$ cat config.mk
export PLATFORM = asap7
export DESIGN_NAME = alu_issue_ctrl
export DESIGN_NICKNAME = d
export VERILOG_FILES = /design/src/rtl/alu_issue_ctrl.sv
export SDC_FILE = /design/constraint.sdc
export NUM_CORES = 1
export LEC_CHECK = 0
export ABC_AREA = 1
export BUFFER_PORTS_ARGS = -buffer_cell BUFx2_ASAP7_75t_R
export CORE_MARGIN = 1
export CORE_UTILIZATION = 45
export CORNER = WC
export CTS_CLUSTER_DIAMETER = 20
export CTS_CLUSTER_SIZE = 8
export DETAILED_ROUTE_END_ITERATION = 8
export PLACE_DENSITY_LB_ADDON = 0.05
export SYNTH_ARGS = -nofsm -noshare
export SYNTH_HDL_FRONTEND = slang
export SYNTH_SLANG_ARGS = --single-unit
$ cat constraint.sdc
# times in ps, capacitances in fF
create_clock -name clk -period 479 [get_ports clk]
set_input_delay 95.8 -clock clk [delete_from_list [all_inputs] [get_ports clk]]
set_output_delay 95.8 -clock clk [all_outputs]
set_load 2 [all_outputs]
$ cat src/rtl/alu_issue_ctrl.sv
// Issues one ALU operation at a time and waits a per-class fixed latency before capturing the result.
// Latency: accept-to-result LAT_SIMPLE/LAT_MUL/LAT_DIV edges; results hold under res_ready=0; flush aborts.
module alu_issue_ctrl #(
    parameter int LAT_SIMPLE = 2,   // legal range 1..63
    parameter int LAT_MUL    = 4,   // legal range 1..63
    parameter int LAT_DIV    = 34   // legal range 1..63
) (
    input  logic        clk,
    input  logic        rst_n,
    input  logic        req_valid,
    output logic        req_ready,
    input  logic [4:0]  req_opcode,
    input  logic [31:0] req_op1,
    input  logic [31:0] req_op2,
    output logic [31:0] alu_operator_1,
    output logic [31:0] alu_operator_2,
    output logic [4:0]  alu_opcode,
    input  logic [31:0] alu_answer,
    output logic        res_valid,
    input  logic        res_ready,
    output logic [31:0] res_data,
    input  logic        flush,
    output logic        busy
);

    typedef enum logic [1:0] {
        ST_IDLE,
        ST_WAIT,
        ST_DONE
    } state_t;

    localparam logic [5:0] CNT_SIMPLE = 6'(LAT_SIMPLE - 1);
    localparam logic [5:0] CNT_MUL    = 6'(LAT_MUL - 1);
    localparam logic [5:0] CNT_DIV    = 6'(LAT_DIV - 1);

    state_t     state;
    state_t     state_nxt;
    logic [5:0] cnt;
    logic [5:0] cnt_nxt;
    logic       armed;
    logic       accept;
    logic       capture;

    // 5'h08..5'h0B multiply, 5'h0C..5'h0F divide, everything else simple
    function automatic logic [5:0] lat_load(input logic [4:0] opc);
        if (opc[4:2] == 3'b010) begin
            return CNT_MUL;
        end else if (opc[4:2] == 3'b011) begin
            return CNT_DIV;
        end else begin
            return CNT_SIMPLE;
        end
    endfunction

    always_comb begin
        state_nxt = state;
        cnt_nxt   = cnt;
        accept    = 1'b0;
        capture   = 1'b0;
        req_ready = armed && (state == ST_IDLE) && !flush;
        res_valid = (state == ST_DONE);
        busy      = (state != ST_IDLE);
        case (state)
            ST_IDLE: begin
                if (req_valid && req_ready) begin
                    accept    = 1'b1;
                    cnt_nxt   = lat_load(req_opcode);
                    state_nxt = ST_WAIT;
                end
            end
            ST_WAIT: begin
                if (flush) begin
                    cnt_nxt   = 6'd0;
                    state_nxt = ST_IDLE;
                end else if (cnt == 6'd0) begin
                    capture   = 1'b1;
                    state_nxt = ST_DONE;
                end else begin
                    cnt_nxt = cnt - 6'd1;
                end
            end
            ST_DONE: begin
                // flush takes priority over the handshake; either way the slot frees up
                if (flush || res_ready) begin
                    cnt_nxt   = 6'd0;
                    state_nxt = ST_IDLE;
                end
            end
            default: begin
                cnt_nxt   = 6'd0;
                state_nxt = ST_IDLE;
            end
        endcase
    end

    always_ff @(posedge clk or negedge rst_n) begin
        if (!rst_n) begin
            state <= ST_IDLE;
            cnt   <= 6'd0;
        end else begin
            state <= state_nxt;
            cnt   <= cnt_nxt;
        end
    end

    // armed keeps req_ready low until the first clock edge after reset release
    always_ff @(posedge clk or negedge rst_n) begin
        if (!rst_n) begin
            armed          <= 1'b0;
            alu_operator_1 <= 32'd0;
            alu_operator_2 <= 32'd0;
            alu_opcode     <= 5'd0;
            res_data       <= 32'd0;
        end else begin
            armed <= 1'b1;
            if (accept) begin
                alu_operator_1 <= req_op1;
                alu_operator_2 <= req_op2;
                alu_opcode     <= req_opcode;
            end
            if (capture) begin
                res_data <= alu_answer;
            end
        end
    end

endmodule
$ cat asap7_excerpts/config.mk
# From asap7/config.mk (excerpt)
# The design's config.mk overrides what is set with ?=.
export DONT_USE_CELLS          = *x1p*_ASAP7* *xp*_ASAP7*
export DONT_USE_CELLS          += SDF* ICG*
export IO_PLACER_H             ?= M4
export IO_PLACER_V             ?= M5
export PLACE_DENSITY ?= 0.60
export MIN_ROUTING_LAYER       ?= M2
export MIN_CLK_ROUTING_LAYER   ?= M4
export MAX_ROUTING_LAYER       ?= M7
$ cat asap7_excerpts/tech.lef
# From asap7/lef/asap7_tech_1x_201209.lef (excerpt)
LAYER M2
  TYPE ROUTING ;
  DIRECTION HORIZONTAL ;
  WIDTH 0.018 ;
  PITCH 0.045 0.036 ;
END M2
LAYER M3
  TYPE ROUTING ;
  DIRECTION VERTICAL ;
  PITCH 0.036 ;
  WIDTH 0.018 ;
END M3
LAYER M4
  TYPE ROUTING ;
  DIRECTION HORIZONTAL ;
  PITCH 0.048 ;
  WIDTH 0.024 ;
END M4
LAYER M5
  TYPE ROUTING ;
  DIRECTION VERTICAL ;
  PITCH 0.048 ;
  WIDTH 0.024 ;
END M5
LAYER M6
  TYPE ROUTING ;
  DIRECTION HORIZONTAL ;
  PITCH 0.064 ;
  WIDTH 0.032 ;
END M6
LAYER M7
  TYPE ROUTING ;
  DIRECTION VERTICAL ;
  PITCH 0.064 ;
  WIDTH 0.032 ;
  TYPE ROUTING ;
  DIRECTION VERTICAL ;
END M7
# From asap7/lef/asap7sc7p5t_28_R_1x_220121a.lef (excerpt)
SITE asap7sc7p5t
  CLASS CORE ;
  SIZE 0.054 BY 0.270 ;
END asap7sc7p5t
$ cat asap7_excerpts/setRC.tcl
# From asap7/setRC.tcl (excerpt)
# Resistance in kohm and capacitance in fF, per um of wire. Final timing uses extracted values instead.
set_layer_rc -layer M2 -resistance 4.62311E-02 -capacitance 1.84542E-01
set_layer_rc -layer M3 -resistance 3.63251E-02 -capacitance 1.53955E-01
set_layer_rc -layer M4 -resistance 2.03083E-02 -capacitance 1.89434E-01
set_layer_rc -layer M5 -resistance 1.93005E-02 -capacitance 1.71593E-01
set_layer_rc -layer M6 -resistance 1.18619E-02 -capacitance 1.76146E-01
set_layer_rc -layer M7 -resistance 1.25311E-02 -capacitance 1.47030E-01
set_wire_rc -signal -resistance 3.23151E-02 -capacitance 1.73323E-01
set_wire_rc -clock -resistance 5.13971E-02 -capacitance 1.44549E-01
$ cat asap7_excerpts/cells.lib
/* Parts of the Liberty data used for synthesis and timing (excerpt, values as in the source).
   Cells: for some kinds of gate, the type with the most instances after synthesis (run 1). Some
   cells of the worst setup path after layout (run 1) are included. Delay tables are given for some
   arcs of that path, cut to the rows and columns near its slews and loads. Units and nominal
   conditions, the same in each file, are given once. Other cells, attributes and tables are
   omitted. */
/* asap7/lib/NLDM/asap7sc7p5t_INVBUF_RVT_SS_nldm_220122.lib.gz */
library (asap7sc7p5t_INVBUF_RVT_SS_nldm_211120) {
  delay_model : table_lookup;
  capacitive_load_unit (1,ff);
  leakage_power_unit : "1pW";
  time_unit : "1ps";
  voltage_unit : "1V";
  input_threshold_pct_fall : 50;
  input_threshold_pct_rise : 50;
  nom_temperature : 100;
  nom_voltage : 0.63;
  output_threshold_pct_fall : 50;
  output_threshold_pct_rise : 50;
  slew_lower_threshold_pct_fall : 10;
  slew_lower_threshold_pct_rise : 10;
  slew_upper_threshold_pct_fall : 90;
  slew_upper_threshold_pct_rise : 90;
  operating_conditions (PVT_0P63V_100C) {
    process : 1;
    temperature : 100;
    voltage : 0.63;
  }
  lu_table_template (delay_template_7x7_x1) {
    variable_1 : input_net_transition;
    variable_2 : total_output_net_capacitance;
  }
  cell (BUFx2_ASAP7_75t_R) {
    area : 0.0729;
    pin (Y) {
      direction : output;
      function : "A";
      timing () {
        related_pin : "A";
        timing_sense : positive_unate;
        timing_type : combinational;
        cell_fall (delay_template_7x7_x1) {
          index_1 ("20, 40");
          index_2 ("1.44, 2.88");
          values ( \
            "32.9584, 37.607", \
            "39.9892, 44.6455" \
          );
        }
      }
    }
    pin (A) {
      direction : input;
      capacitance : 0.5065;
    }
  }
  cell (INVx1_ASAP7_75t_R) {
    area : 0.04374;
    leakage_power () {
      value : 707.158;
    }
    pin (Y) {
      direction : output;
      function : "!A";
    }
    pin (A) {
      direction : input;
      capacitance : 0.578766;
    }
  }
  cell (INVx2_ASAP7_75t_R) {
    area : 0.05832;
    pin (Y) {
      direction : output;
      function : "!A";
      timing () {
        related_pin : "A";
        timing_sense : negative_unate;
        timing_type : combinational;
        cell_fall (delay_template_7x7_x1) {
          index_1 ("10, 20, 40");
          index_2 ("1.44, 2.88");
          values ( \
            "9.46342, 13.0007", \
            "12.669, 16.7959", \
            "17.0873, 22.8326" \
          );
        }
      }
    }
    pin (A) {
      direction : input;
      capacitance : 1.10936;
    }
  }
  cell (INVx3_ASAP7_75t_R) {
    area : 0.0729;
    pin (Y) {
      direction : output;
      function : "!A";
      timing () {
        related_pin : "A";
        timing_sense : negative_unate;
        timing_type : combinational;
        cell_fall (delay_template_7x7_x1) {
          index_1 ("10, 20, 40");
          index_2 ("5.76, 11.52");
          values ( \
            "15.5199, 24.868", \
            "19.3142, 28.6378", \
            "26.2252, 36.3408" \
          );
        }
      }
    }
    pin (A) {
      direction : input;
      capacitance : 1.64217;
    }
  }
}
/* asap7/lib/NLDM/asap7sc7p5t_SEQ_RVT_SS_nldm_220123.lib */
library (asap7sc7p5t_SEQ_RVT_SS_nldm_220123) {
  lu_table_template (delay_template_7x7) {
    variable_1 : input_net_transition;
    variable_2 : total_output_net_capacitance;
  }
  cell (DFFASRHQNx1_ASAP7_75t_R) {
    area : 0.37908;
    leakage_power () {
      value : 4004.39;
    }
    pin (QN) {
      direction : output;
      function : "IQN";
      timing () {
        related_pin : "CLK";
        timing_sense : non_unate;
        timing_type : rising_edge;
        cell_fall (delay_template_7x7) {
          index_1 ("40, 80, 160");
          index_2 ("1.44, 2.88");
          values ( \
            "102.134, 116.347", \
            "113.186, 127.4", \
            "128.851, 143.06" \
          );
        }
      }
    }
    pin (CLK) {
      direction : input;
      capacitance : 0.433982;
    }
    pin (D) {
      direction : input;
      capacitance : 0.527811;
    }
    pin (RESETN) {
      direction : input;
      capacitance : 0.704025;
    }
    pin (SETN) {
      direction : input;
      capacitance : 1.02641;
    }
    ff (IQN,IQNN) {
      clear : "!SETN";
      clocked_on : "CLK";
      next_state : "!D";
      preset : "!RESETN";
    }
  }
}
/* asap7/lib/NLDM/asap7sc7p5t_SIMPLE_RVT_SS_nldm_211120.lib.gz */
library (asap7sc7p5t_SIMPLE_RVT_SS_nldm_211120) {
  lu_table_template (delay_template_7x7_x1) {
    variable_1 : input_net_transition;
    variable_2 : total_output_net_capacitance;
  }
  cell (AND3x1_ASAP7_75t_R) {
    area : 0.08748;
    leakage_power () {
      value : 1507.8;
    }
    pin (Y) {
      direction : output;
      function : "(A * B * C)";
    }
    pin (A) {
      direction : input;
      capacitance : 0.548668;
    }
    pin (B) {
      direction : input;
      capacitance : 0.511133;
    }
    pin (C) {
      direction : input;
      capacitance : 0.510343;
    }
  }
  cell (NAND2x1_ASAP7_75t_R) {
    area : 0.08748;
    pin (Y) {
      direction : output;
      function : "(!A) + (!B)";
      timing () {
        related_pin : "B";
        timing_sense : negative_unate;
        timing_type : combinational;
        cell_rise (delay_template_7x7_x1) {
          index_1 ("5, 10, 20, 40");
          index_2 ("1.44, 2.88, 5.76");
          values ( \
            "17.2705, 26.6898, 45.2205", \
            "18.9133, 28.3629, 46.9443", \
            "22.3197, 31.8669, 50.5575", \
            "29.3877, 39.2225, 57.8283" \
          );
        }
      }
    }
    pin (A) {
      direction : input;
      capacitance : 0.924899;
    }
    pin (B) {
      direction : input;
      capacitance : 0.924444;
    }
  }
  cell (NAND2x2_ASAP7_75t_R) {
    area : 0.1458;
    pin (Y) {
      direction : output;
      function : "(!A) + (!B)";
      timing () {
        related_pin : "A";
        timing_sense : negative_unate;
        timing_type : combinational;
        cell_rise (delay_template_7x7_x1) {
          index_1 ("20, 40, 80");
          index_2 ("1.44, 2.88");
          values ( \
            "20.1572, 24.9434", \
            "26.9107, 32.4294", \
            "36.1558, 43.7543" \
          );
        }
      }
    }
    pin (A) {
      direction : input;
      capacitance : 1.79122;
    }
    pin (B) {
      direction : input;
      capacitance : 1.91095;
    }
  }
}
The excerpt's cells in the synthesized netlist (run 1)
{"cell": "INVx1", "n": 116, "area_um2": 5.074}
{"cell": "DFFASRHQNx1", "n": 110, "area_um2": 41.699}
{"cell": "AND3x1", "n": 67, "area_um2": 5.861}
{"cell": "BUFx2", "n": 14, "area_um2": 1.021}
{"cell": "NAND2x1", "n": 10, "area_um2": 0.875}
{"cell": "NAND2x2", "n": 3, "area_um2": 0.437}
{"cell": "INVx2", "n": 2, "area_um2": 0.117}
{"cell": "types not in the excerpt (20)", "n": 187, "area_um2": 18.531}
{"cell": "all cells", "n": 509, "area_um2": 73.614}

Worst setup path after layout (run 1), arc by arc
Extracted parasitics: loads include the wires, and delays are computed at the effective capacitance, not at the whole load.
{"block": "layout_path_start", "path_type": "register to output", "launch_clk_at_ps": 97.3}
{"cell": "DFFASRHQNx1", "arc": "CLK->QN", "edge_in_out": "rise->fall", "input_wire_delay_ps": 0.0, "input_slew_ps": 46.2, "fanout": 2, "load_cap_fF": 2.68, "arc_delay_ps": 115.9, "out_arrival_ps": 213.2}
{"cell": "NAND2x2", "arc": "A->Y", "edge_in_out": "fall->rise", "input_wire_delay_ps": 0.5, "input_slew_ps": 58.7, "fanout": 2, "load_cap_fF": 1.75, "arc_delay_ps": 32.6, "out_arrival_ps": 246.3}
{"cell": "INVx2", "arc": "A->Y", "edge_in_out": "rise->fall", "input_wire_delay_ps": 0.1, "input_slew_ps": 33.8, "fanout": 2, "load_cap_fF": 1.75, "arc_delay_ps": 16.8, "out_arrival_ps": 263.2}
{"cell": "NAND2x1", "arc": "B->Y", "edge_in_out": "fall->rise", "input_wire_delay_ps": 0.1, "input_slew_ps": 17.2, "fanout": 1, "load_cap_fF": 1.76, "arc_delay_ps": 23.4, "out_arrival_ps": 286.7}
{"cell": "INVx3", "arc": "A->Y", "edge_in_out": "rise->fall", "input_wire_delay_ps": 0.2, "input_slew_ps": 38.2, "fanout": 9, "load_cap_fF": 6.61, "arc_delay_ps": 25.9, "out_arrival_ps": 312.7}
{"cell": "BUFx2", "arc": "A->Y", "edge_in_out": "fall->fall", "input_wire_delay_ps": 2.8, "input_slew_ps": 33.2, "fanout": 1, "load_cap_fF": 2.72, "arc_delay_ps": 41.4, "out_arrival_ps": 357.0}
{"block": "layout_capture", "arrival_ps": 357.6, "required_time_ps": 383.2, "path_slack_ps": 25.6}

==> results of run 1 <==
-- worst min-delay path by stage --
stage | end | cells past startpoint
2_1_floorplan | alu_opcode[0]$_DFFE_PN0P_ | 0
3_3_place_gp | res_data[10]$_DFFE_PN0P_ | 1
3_5_place_dp | res_data[10]$_DFFE_PN0P_ | 1
4_1_cts | res_data[17]$_DFFE_PN0P_ | 3
5_1_grt | res_data[17]$_DFFE_PN0P_ | 3
6_report | res_data[16]$_DFFE_PN0P_ | 3
-- area by class of cell --
type,count,area (um2),area share (%)
sequential,110,41.7,42.7
multi-input combinational,252,24.3,24.9
timing repair buffer,230,17.1,17.6
inverter,118,5.21,5.33
tie,111,4.86,4.97
tap,94,2.74,2.81
clock buffer,10,1.12,1.15
clock inverter,6,0.539,0.553
-- state kept, by name (all words and copies together) (netlist names) --
| register | count |
|---|---|
| alu_operator_2 | 32 |
| alu_operator_1 | 32 |
| alu_opcode | 5 |
| cnt | 6 |
| armed | 1 |
| state | 2 |
| res_data | 32 |
-- worst max-delay path, cell delays in order (launching register included) --
cell and delay [ps]:
DFFASRHQNx1 116, NAND2x2 33, INVx2 17, NAND2x1 23, INVx3 26, BUFx2 41
-- stage by stage --
stage / utilization, % / total power [mW] / hold slack, ps / area (um2) / std cells
2_1_floorplan: - / 0.454 / 67.6 / 78.4 / 619
3_3_place_gp: 59.0 / 0.551 / 83.3 / 95.4 / 908
3_5_place_dp: 59.0 / 0.554 / 83.8 / 95.4 / 908
4_1_cts: 60.2 / 0.662 / 13.3 / 97.3 / 927
5_1_grt: 60.3 / 0.683 / 9.30 / 97.6 / 931
6_report: 60.3 / 0.657 / 17.5 / 97.6 / 931
-- per-layer routing --
metal,GRT usage (%),routed length (um),up-vias
M1,-,-,2112
M2,19.4,544,2968
M3,18.1,777,375
M4,4.37,193,132
M5,3.80,124,0
M6,0,0,0
M7,0,0,-
-- cell families after synthesis --
logic type	after synthesis	share of synthesized area, %
buffers and inverters	146	10.3
other	1	0.0594
AOI/OAI and AO/OA	115	15.7
xor gates and xnor gates	1	0.218
and+or+nand+nor	136	17.1
DFF	110	56.6
-- layout by cell type, fill, tap and decap left out --
| cell type | Yosys | layout |
|---|---|---|
| BUFx6f | 2 | 3 |
| BUFx5 | 0 | 3 |
| AO21x1 | 61 | 61 |
| OAI22x1 | 2 | 2 |
| XOR2x2 | 1 | 1 |
| BUFx4 | 0 | 10 |
| AND3x2 | 1 | 1 |
| NOR2x2 | 1 | 1 |
| NOR2x1 | 44 | 44 |
| OR4x1 | 1 | 1 |
| BUFx10 | 0 | 1 |
| BUFx2 | 14 | 223 |
| INVx2 | 2 | 1 |
| AO21x2 | 10 | 10 |
| DFFASRHQNx1 | 110 | 110 |
| TIEHIx1 | 1 | 111 |
| NAND3x1 | 5 | 5 |
| INVx1 | 116 | 116 |
| OA21x2 | 1 | 1 |
| AOI21x1 | 37 | 37 |
| OR3x1 | 1 | 1 |
| INVx6 | 0 | 1 |
| INVx4 | 0 | 2 |
| NAND2x1 | 10 | 10 |
| AND2x2 | 1 | 1 |
| INVx5 | 0 | 1 |
| OAI21x1 | 4 | 4 |
| NAND2x2 | 3 | 3 |
| AND3x1 | 67 | 67 |
| NOR3x1 | 1 | 1 |
| OR2x2 | 1 | 1 |
| INVx3 | 0 | 3 |
-- power groups by stage --
stage | combinational (mW) | clock [mW] | sequential [mW]
5_1_grt | 0.252 | 0.119 | 0.312
3_5_place_dp | 0.239 | 0 | 0.316
6_report | 0.238 | 0.110 | 0.308
3_3_place_gp | 0.237 | 0 | 0.314
2_1_floorplan | 0.143 | 0 | 0.311
4_1_cts | 0.240 | 0.113 | 0.309
-- repair_timing --
item | CTS | global route
setup buffers | 3 | 4
resized for setup | 0 | 1
pin swaps | 1 | 0
hold buffers | 0 | 0
endpoints found under the setup margin | 1 | 1
==> flow_summary.yaml, run 1 <==
outcome:
  outcome: "finished clean"
floorplan:
  ios: 210
  rows: 47
  die_w_um: 14.8
  initial_utilization_pct: 45.5
  die_height_um: 14.8
  coreArea_um2: 162
  die_area_um2: 219
sta:
  clock.fmax_mhz: 2210
  finalHoldViolations: 0
  skew_ps: 6.88
  setup_ws_ps: 25.6
  slew_violations: 0
  tns_ps: 0
  tightest_slew_ps: 180
  rsz0062_at_grt: "false"
  period_share_pct: 94.7
  setup-violations-final: 0
  worst_slew_margin_rel_pct: 43.8
  min_period_ps: 453
detailed_routing:
  wl_um: 1640
  wl_per_cell_um: 1.76
  first_pass_iters: 4
  postRouteAntennaNets: 0
  drt_iter0_markers: 163
  drc: 0
  vias_per_cell: 6.00
  via_count: 5587
run:
  maxCapViolations: 0
worst_hold_path:
  hold_start: "alu_answer[16]"
  hp-class: "primary input to flop"
placement:
  place_hpwl_um: 1270
  gp_congestion: 0.568
  portBuffers: 209
  place_ws_ps: 41.0
global_routing:
  grt_usage_pct: 9.26
  grt_max_degree: 46
  grt_pass1_vias: 5487
  grt_overflow: 0
  grt_pass1_wl_um: 2560
logic_synthesis:
  ys_seq_elements: 110
  yosysMostFrequentCell: "INVx1"
  synth-seq-area-share_pct: 56.6
  yosysTopAreaCell: "DFFASRHQNx1"
  yosys_warnings: 1
  mappedNetlistArea_um2: 73.6
  yosys.area.top_type_share_pct: 56.6
  ys.flop_type: "DFFASRHQNx1"
  postSynthCellCount: 509
  synth_common_cells: "INVx1, DFFASRHQNx1, AND3x1"
  synthTopCellsByArea: "DFFASRHQNx1, AND3x1, AO21x1, INVx1, AOI21x1"
  ys_types: 27
  postSynth.asyncResetShare_pct: 100
  synth_area_per_cell_um2: 0.145
cts:
  clockBufferDepth: 2
  insertion_delay_ps: 99
  path_clk_slew_ps: 47
  root_buffer: "BUFx4"
  cts_buffers: 9
  ctsHtreeMaxLevel: 3
  tritoncts: "built"
  clock-sinks: 110
worst_setup_path:
  cp-start-kind: "flop"
  path_max_fanout: 9
  r2r_setup_slack_ps: 44
  r2r-end: "cnt[0]$_DFFE_PN0P_"
  r2r_start: "state[0]$_DFFE_PN0P_"
  path_class: "flop to primary output"
  startpoint: "state[0]$_DFFE_PN0P_"
  endpoint: "req_ready"
  required_ps: 383
  cp.arrival_ps: 358
  ff2ff_path_depth: 7
  end_kind: "primary output"
pwr:
  leakage_nw: 915
  p_per_area_mw_per_mm2: 6730
  switching_share_pct: 35.3
  p_int_mw: 0.424
  seqPwrFrac_pct: 46.9
  peakVddDrop_mv: 2.07
  combPwrFrac_pct: 36.3
  power.switching_mw: 0.232
  clockPowerShare_pct: 16.8
final_layout:
  diodes: 0
  area_growth_pct: 32.6
  finalNetCount: 938
  num-fill-cells: 914
  drive_gt1_share_pct: 31.9
(Power assumes the default switching activity.)
==> run 2, diff against run 1 <==
--- a/config.mk
+++ b/config.mk
@@ -8,12 +8,14 @@
 export ABC_AREA = 1
 export BUFFER_PORTS_ARGS = -buffer_cell BUFx2_ASAP7_75t_R
 export CORE_MARGIN = 1
-export CORE_UTILIZATION = 45
+export CORE_UTILIZATION = 50
 export CORNER = WC
 export CTS_CLUSTER_DIAMETER = 20
 export CTS_CLUSTER_SIZE = 8
 export DETAILED_ROUTE_END_ITERATION = 8
 export PLACE_DENSITY_LB_ADDON = 0.05
+export RECOVER_POWER = 25
+export SLEW_MARGIN = 20
 export SYNTH_ARGS = -nofsm -noshare
 export SYNTH_HDL_FRONTEND = slang
 export SYNTH_SLANG_ARGS = --single-unit
==> flow_summary.yaml, run 2 (synthesized netlist as in run 1, its figures left out) <==
outcome:
  outcome: "finished, violations left"
  violations: "slew limit"
pwr:
  seqPwrFrac_pct: 47.3
  clockPowerShare_pct: 16.3
  peakVddDrop_mv: 1.90
  combPwrFrac_pct: 36.4
  switching_share_pct: 35.1
  leakage_nw: 909
  p_int_mw: 0.423
  power.switching_mw: 0.229
  p_per_area_mw_per_mm2: 6720
cts:
  tritoncts: "built"
  ctsHoldBuffers: 0
  root_buffer: "BUFx4"
  cts_buffers: 9
  clockBufferDepth: 2
  cts.repair.resized: 0
  insertion_delay_ps: 97
  path_clk_slew_ps: 46
  ctsHtreeMaxLevel: 3
  clock-sinks: 110
sta:
  clock.fmax_mhz: 2180
  skew_ps: 6.19
  rsz0062_at_grt: "false"
  finalHoldViolations: 0
  tightest_slew_ps: 341
  worst_slew_margin_rel_pct: -6.53
  tns_ps: 0
  period_share_pct: 95.9
  setup-violations-final: 0
  slew_violations: 51
  min_period_ps: 459
worst_hold_path:
  hp-class: "primary input to flop"
  hold_start: "alu_answer[26]"
global_routing:
  use_m2_pct: 21.4
  grt_pass1_wl_um: 2530
  grt.m4_usage_pct: 3.64
  grt_usage_pct: 9.93
  grt_pass1_vias: 5295
  top_usage_layer: "M2"
  grt_use_m3_pct: 19.0
  grt_max_degree: 51
  grt_overflow: 0
detailed_routing:
  dr_wl_m3_um: 760
  drc: 0
  m4_length_um: 202
  via_count: 5630
  vias_per_cell: 6.08
  postRouteAntennaNets: 0
  drt_iter0_markers: 270
  first_pass_iters: 4
  wl_um: 1620
  wl_per_cell_um: 1.75
  wl_m2_um: 530
floorplan:
  rows: 44
  die_height_um: 14.1
  ios: 210
  die_w_um: 14.1
  die_area_um2: 200
  coreArea_um2: 144
  initial_utilization_pct: 51.2
final_layout:
  drive_gt1_share_pct: 32.0
  finalNetCount: 939
  layout_commonest_cell: "BUFx2"
  reg.largest.list: "alu_operator_1 x32, alu_operator_2 x32, res_data x32"
  diodes: 0
  area_growth_pct: 32.0
  fin_util_pct: 67.6
  layout_common_cells: "BUFx2, INVx1, TIEHIx1"
placement:
  gp_congestion: 0.585
  place_hpwl_um: 1260
  portBuffers: 209
worst_setup_path:
  cp.arrival_ps: 364
  r2r_start: "state[1]$_DFFE_PN0P_"
  end_kind: "primary output"
  path_class: "flop to primary output"
  startpoint: "state[1]$_DFFE_PN0P_"
  cp-start-kind: "flop"
  required_ps: 383
  path_max_fanout: 7
run:
  maxCapViolations: 0
==> run 2: layout make-up <==
cell class	count	area, um2
clock buffer	11	1.17
clock inverter	5	0.408
fill	829	46.5
inverter	118	5.21
multi-input combinational	252	24.3
sequential	110	41.7
tap	88	2.57
tie	111	4.86
timing repair buffer	231	17.0
==> run 2: critical path: stages (launching register included) <==
cell and delay [ps]:
DFFASRHQNx1 119, NAND2x2 40, INVx2 19, NAND2x1 24, INVx3 23, BUFx2 40
==> run 2: final timing paths <==
check | slack (ps) | cells past startpoint | to
setup / recovery | 20 | 5 | req_ready
hold / removal | 19 | 3 | res_data[26]$_DFFE_PN0P_
min in group asynchronous | 57 | 1 | res_data[19]$_DFFE_PN0P_
max in group asynchronous | 187 | 2 | res_data[0]$_DFFE_PN0P_
setup reg to reg | 41 | 8 | alu_operator_2[24]$_DFFE_PN0P_
hold reg to reg | 82 | 1 | res_data[7]$_DFFE_PN0P_
==> run 2: layer usage <==
layer	up-vias	part of all wire, %
M5	0	7.8
M6	0	0
M2	2923	33
M7	-	0
M4	151	12
M3	442	47
M1	2114	-
==> run 2: repair_timing <==
item | in CTS | in global routing
pin swaps | 0 | 1
endpoints found under the setup margin | 1 | 1
setup buffers | 1 | 5
==> run 2: power by group through the flow <==
stage,Combinational [mW],Clock (mW),Sequential [mW]
2_1_floorplan,0.143,0,0.311
3_3_place_gp,0.236,0,0.314
3_5_place_dp,0.238,0,0.316
4_1_cts,0.240,0.108,0.309
5_1_grt,0.251,0.114,0.313
6_report,0.238,0.106,0.309
==> run 2: metrics by stage <==
step,hold slack [ps],area [um2],setup WS (ps),std cells,power (mW)
5_1_grt,10.4,97.2,2.47,926,0.677
3_3_place_gp,83.4,95.4,66.5,904,0.551
2_1_floorplan,67.6,78.4,88.2,619,0.454
4_1_cts,16.0,97.0,0.388,921,0.657
6_report,18.9,97.2,19.6,926,0.653
3_5_place_dp,84.2,95.4,55.2,904,0.554
==> run 3, diff against run 2 <==
--- a/config.mk
+++ b/config.mk
@@ -13,8 +13,9 @@
 export CTS_CLUSTER_DIAMETER = 20
 export CTS_CLUSTER_SIZE = 8
 export DETAILED_ROUTE_END_ITERATION = 8
-export PLACE_DENSITY_LB_ADDON = 0.05
+export PLACE_DENSITY = 0.78
 export RECOVER_POWER = 25
+export SKIP_CTS_REPAIR_TIMING = 1
 export SLEW_MARGIN = 20
 export SYNTH_ARGS = -nofsm -noshare
 export SYNTH_HDL_FRONTEND = slang
==> flow_summary.yaml, run 3 (synthesized netlist as in run 1, its figures left out) <==
global_routing:
  grt_pass1_vias: 5489
  grt_pass1_wl_um: 2560
  grt_overflow: 0
  grt_usage_pct: 10.0
  grt_max_degree: 52
cts:
  path_clk_slew_ps: 42
  tritoncts: "built"
  root_buffer: "BUFx4"
  insertion_delay_ps: 95
  clock-sinks: 110
  clockBufferDepth: 2
  cts_buffers: 9
  ctsHtreeMaxLevel: 3
placement:
  place_ws_ps: 44.0
  gp_congestion: 0.596
  portBuffers: 209
  place_hpwl_um: 1280
  dp.cells: 903
  placed_cell_area_um2: 95.5
detailed_routing:
  first_pass_iters: 4
  via_count: 5738
  wl_um: 1640
  drt_iter0_markers: 258
  vias_per_cell: 6.18
  postRouteAntennaNets: 0
  wl_per_cell_um: 1.77
  drc: 0
worst_setup_path:
  r2r_start: "cnt[4]$_DFFE_PN0P_"
  path_max_fanout: 8
  cp.arrival_ps: 364
  r2r_setup_slack_ps: 35
  path_class: "flop to primary output"
  r2r-end: "res_data[10]$_DFFE_PN0P_"
  required_ps: 383
  end_kind: "primary output"
  cp-start-kind: "flop"
  ff2ff_path_depth: 6
sta:
  skew_ps: 6.66
  setup-violations-final: 0
  worst_slew_margin_rel_pct: -0.853
  finalHoldViolations: 0
  period_share_pct: 96.1
  min_period_ps: 460
  slew_violations: 24
  setup_ws_ps: 18.8
  clock.fmax_mhz: 2170
  tightest_slew_ps: 323
final_layout:
  num-fill-cells: 748
  drive_gt1_share_pct: 32.3
  fin_util_pct: 68.1
  fin_cells: 928
  finalNetCount: 943
  layout_common_cells: "BUFx2, INVx1, TIEHIx1"
  layout_commonest_cell: "BUFx2"
  diodes: 0
  fin_area_um2: 97.8
  area_growth_pct: 32.9
  reg.largest.list: "alu_operator_1 x32, alu_operator_2 x32, res_data x32"
worst_hold_path:
  hold_start: "alu_answer[30]"
  hold_end: "res_data[30]$_DFFE_PN0P_"
  hp-class: "primary input to flop"
  min_path_cells: 3
floorplan:
  coreArea_um2: 144
  rows: 44
  initial_utilization_pct: 51.2
  die_height_um: 14.1
  die_area_um2: 200
  die_w_um: 14.1
  ios: 210
pwr:
  power.switching_mw: 0.226
  clockPowerShare_pct: 15.5
  p_per_area_mw_per_mm2: 6680
  switching_share_pct: 34.6
  p_int_mw: 0.426
  peakVddDrop_mv: 2.29
  combPwrFrac_pct: 37.0
  leakage_nw: 930
  seqPwrFrac_pct: 47.5
outcome:
  violations: "slew limit"
  outcome: "finished, violations left"
run:
  maxCapViolations: 0
==> run 3: cell types whose count changed in the layout (fill, tap and decap cells not counted), sizes merged <==
cell and delta:
BUF +6, INV -4
==> run 3: how the worst max path moves through the flow <==
stage                              start                  endpoint  cells after the start
floorplan             cnt[0]$_DFFE_PN0P_   res_data[2]$_DFFE_PN0P_                      6
global placement      cnt[4]$_DFFE_PN0P_  res_data[10]$_DFFE_PN0P_                      6
detailed placement    cnt[4]$_DFFE_PN0P_   res_data[7]$_DFFE_PN0P_                      6
CTS                 state[0]$_DFFE_PN0P_                 req_ready                      6
global route        state[0]$_DFFE_PN0P_                 req_ready                      6
finish              state[0]$_DFFE_PN0P_                 req_ready                      6
==> run 3: per-layer routing <==
layer  wire, um  vias to the layer above  GRT usage (%)
M1            -                     2120              -
M2          505                     3027           20.5
M3          794                      427           19.8
M4          191                      164           3.48
M5          150                        0           5.85
M6            0                        0              0
M7            0                        -              0
==> run 3: power by group through the flow <==
stage / Sequential (mW) / Clock, mW / Combinational, mW
floorplan: 0.311 / 0 / 0.143
global placement: 0.315 / 0 / 0.237
detailed placement: 0.316 / 0 / 0.240
CTS: 0.310 / 0.103 / 0.241
global route: 0.314 / 0.110 / 0.254
finish: 0.310 / 0.101 / 0.242
==> run 3: final cells by class <==
| type | count | area [um2] | share of cell area, % |
|---|---|---|---|
| tie cells | 111 | 4.86 | 4.96 |
| repair buffers | 235 | 17.7 | 18.1 |
| well taps | 88 | 2.57 | 2.62 |
| multi-input cells | 252 | 24.3 | 24.9 |
| clock buffers | 13 | 1.34 | 1.37 |
| inverters | 118 | 5.21 | 5.32 |
| clock inverters | 1 | 0.0729 | 0.0745 |
| flip-flops and latches | 110 | 41.7 | 42.6 |
==> run 3: metrics by stage <==
stage / hold WS (ps) / TNS (ps) / total power [mW]
finish: 23.0 / 0 / 0.653
global placement: 83.9 / 0 / 0.552
CTS: 19.4 / -53.7 / 0.653
detailed placement: 84.4 / 0 / 0.556
global route: 14.4 / -1.03 / 0.677
floorplan: 67.6 / 0 / 0.454
==> run 3: worst max-delay path, stage by stage, from the launching register on <==
cell	delay, ps
DFFASRHQNx1	118
NAND2x2	36
INVx2	20
NAND2x2	22
INVx3	16
BUFx12f	28
BUFx6f	27
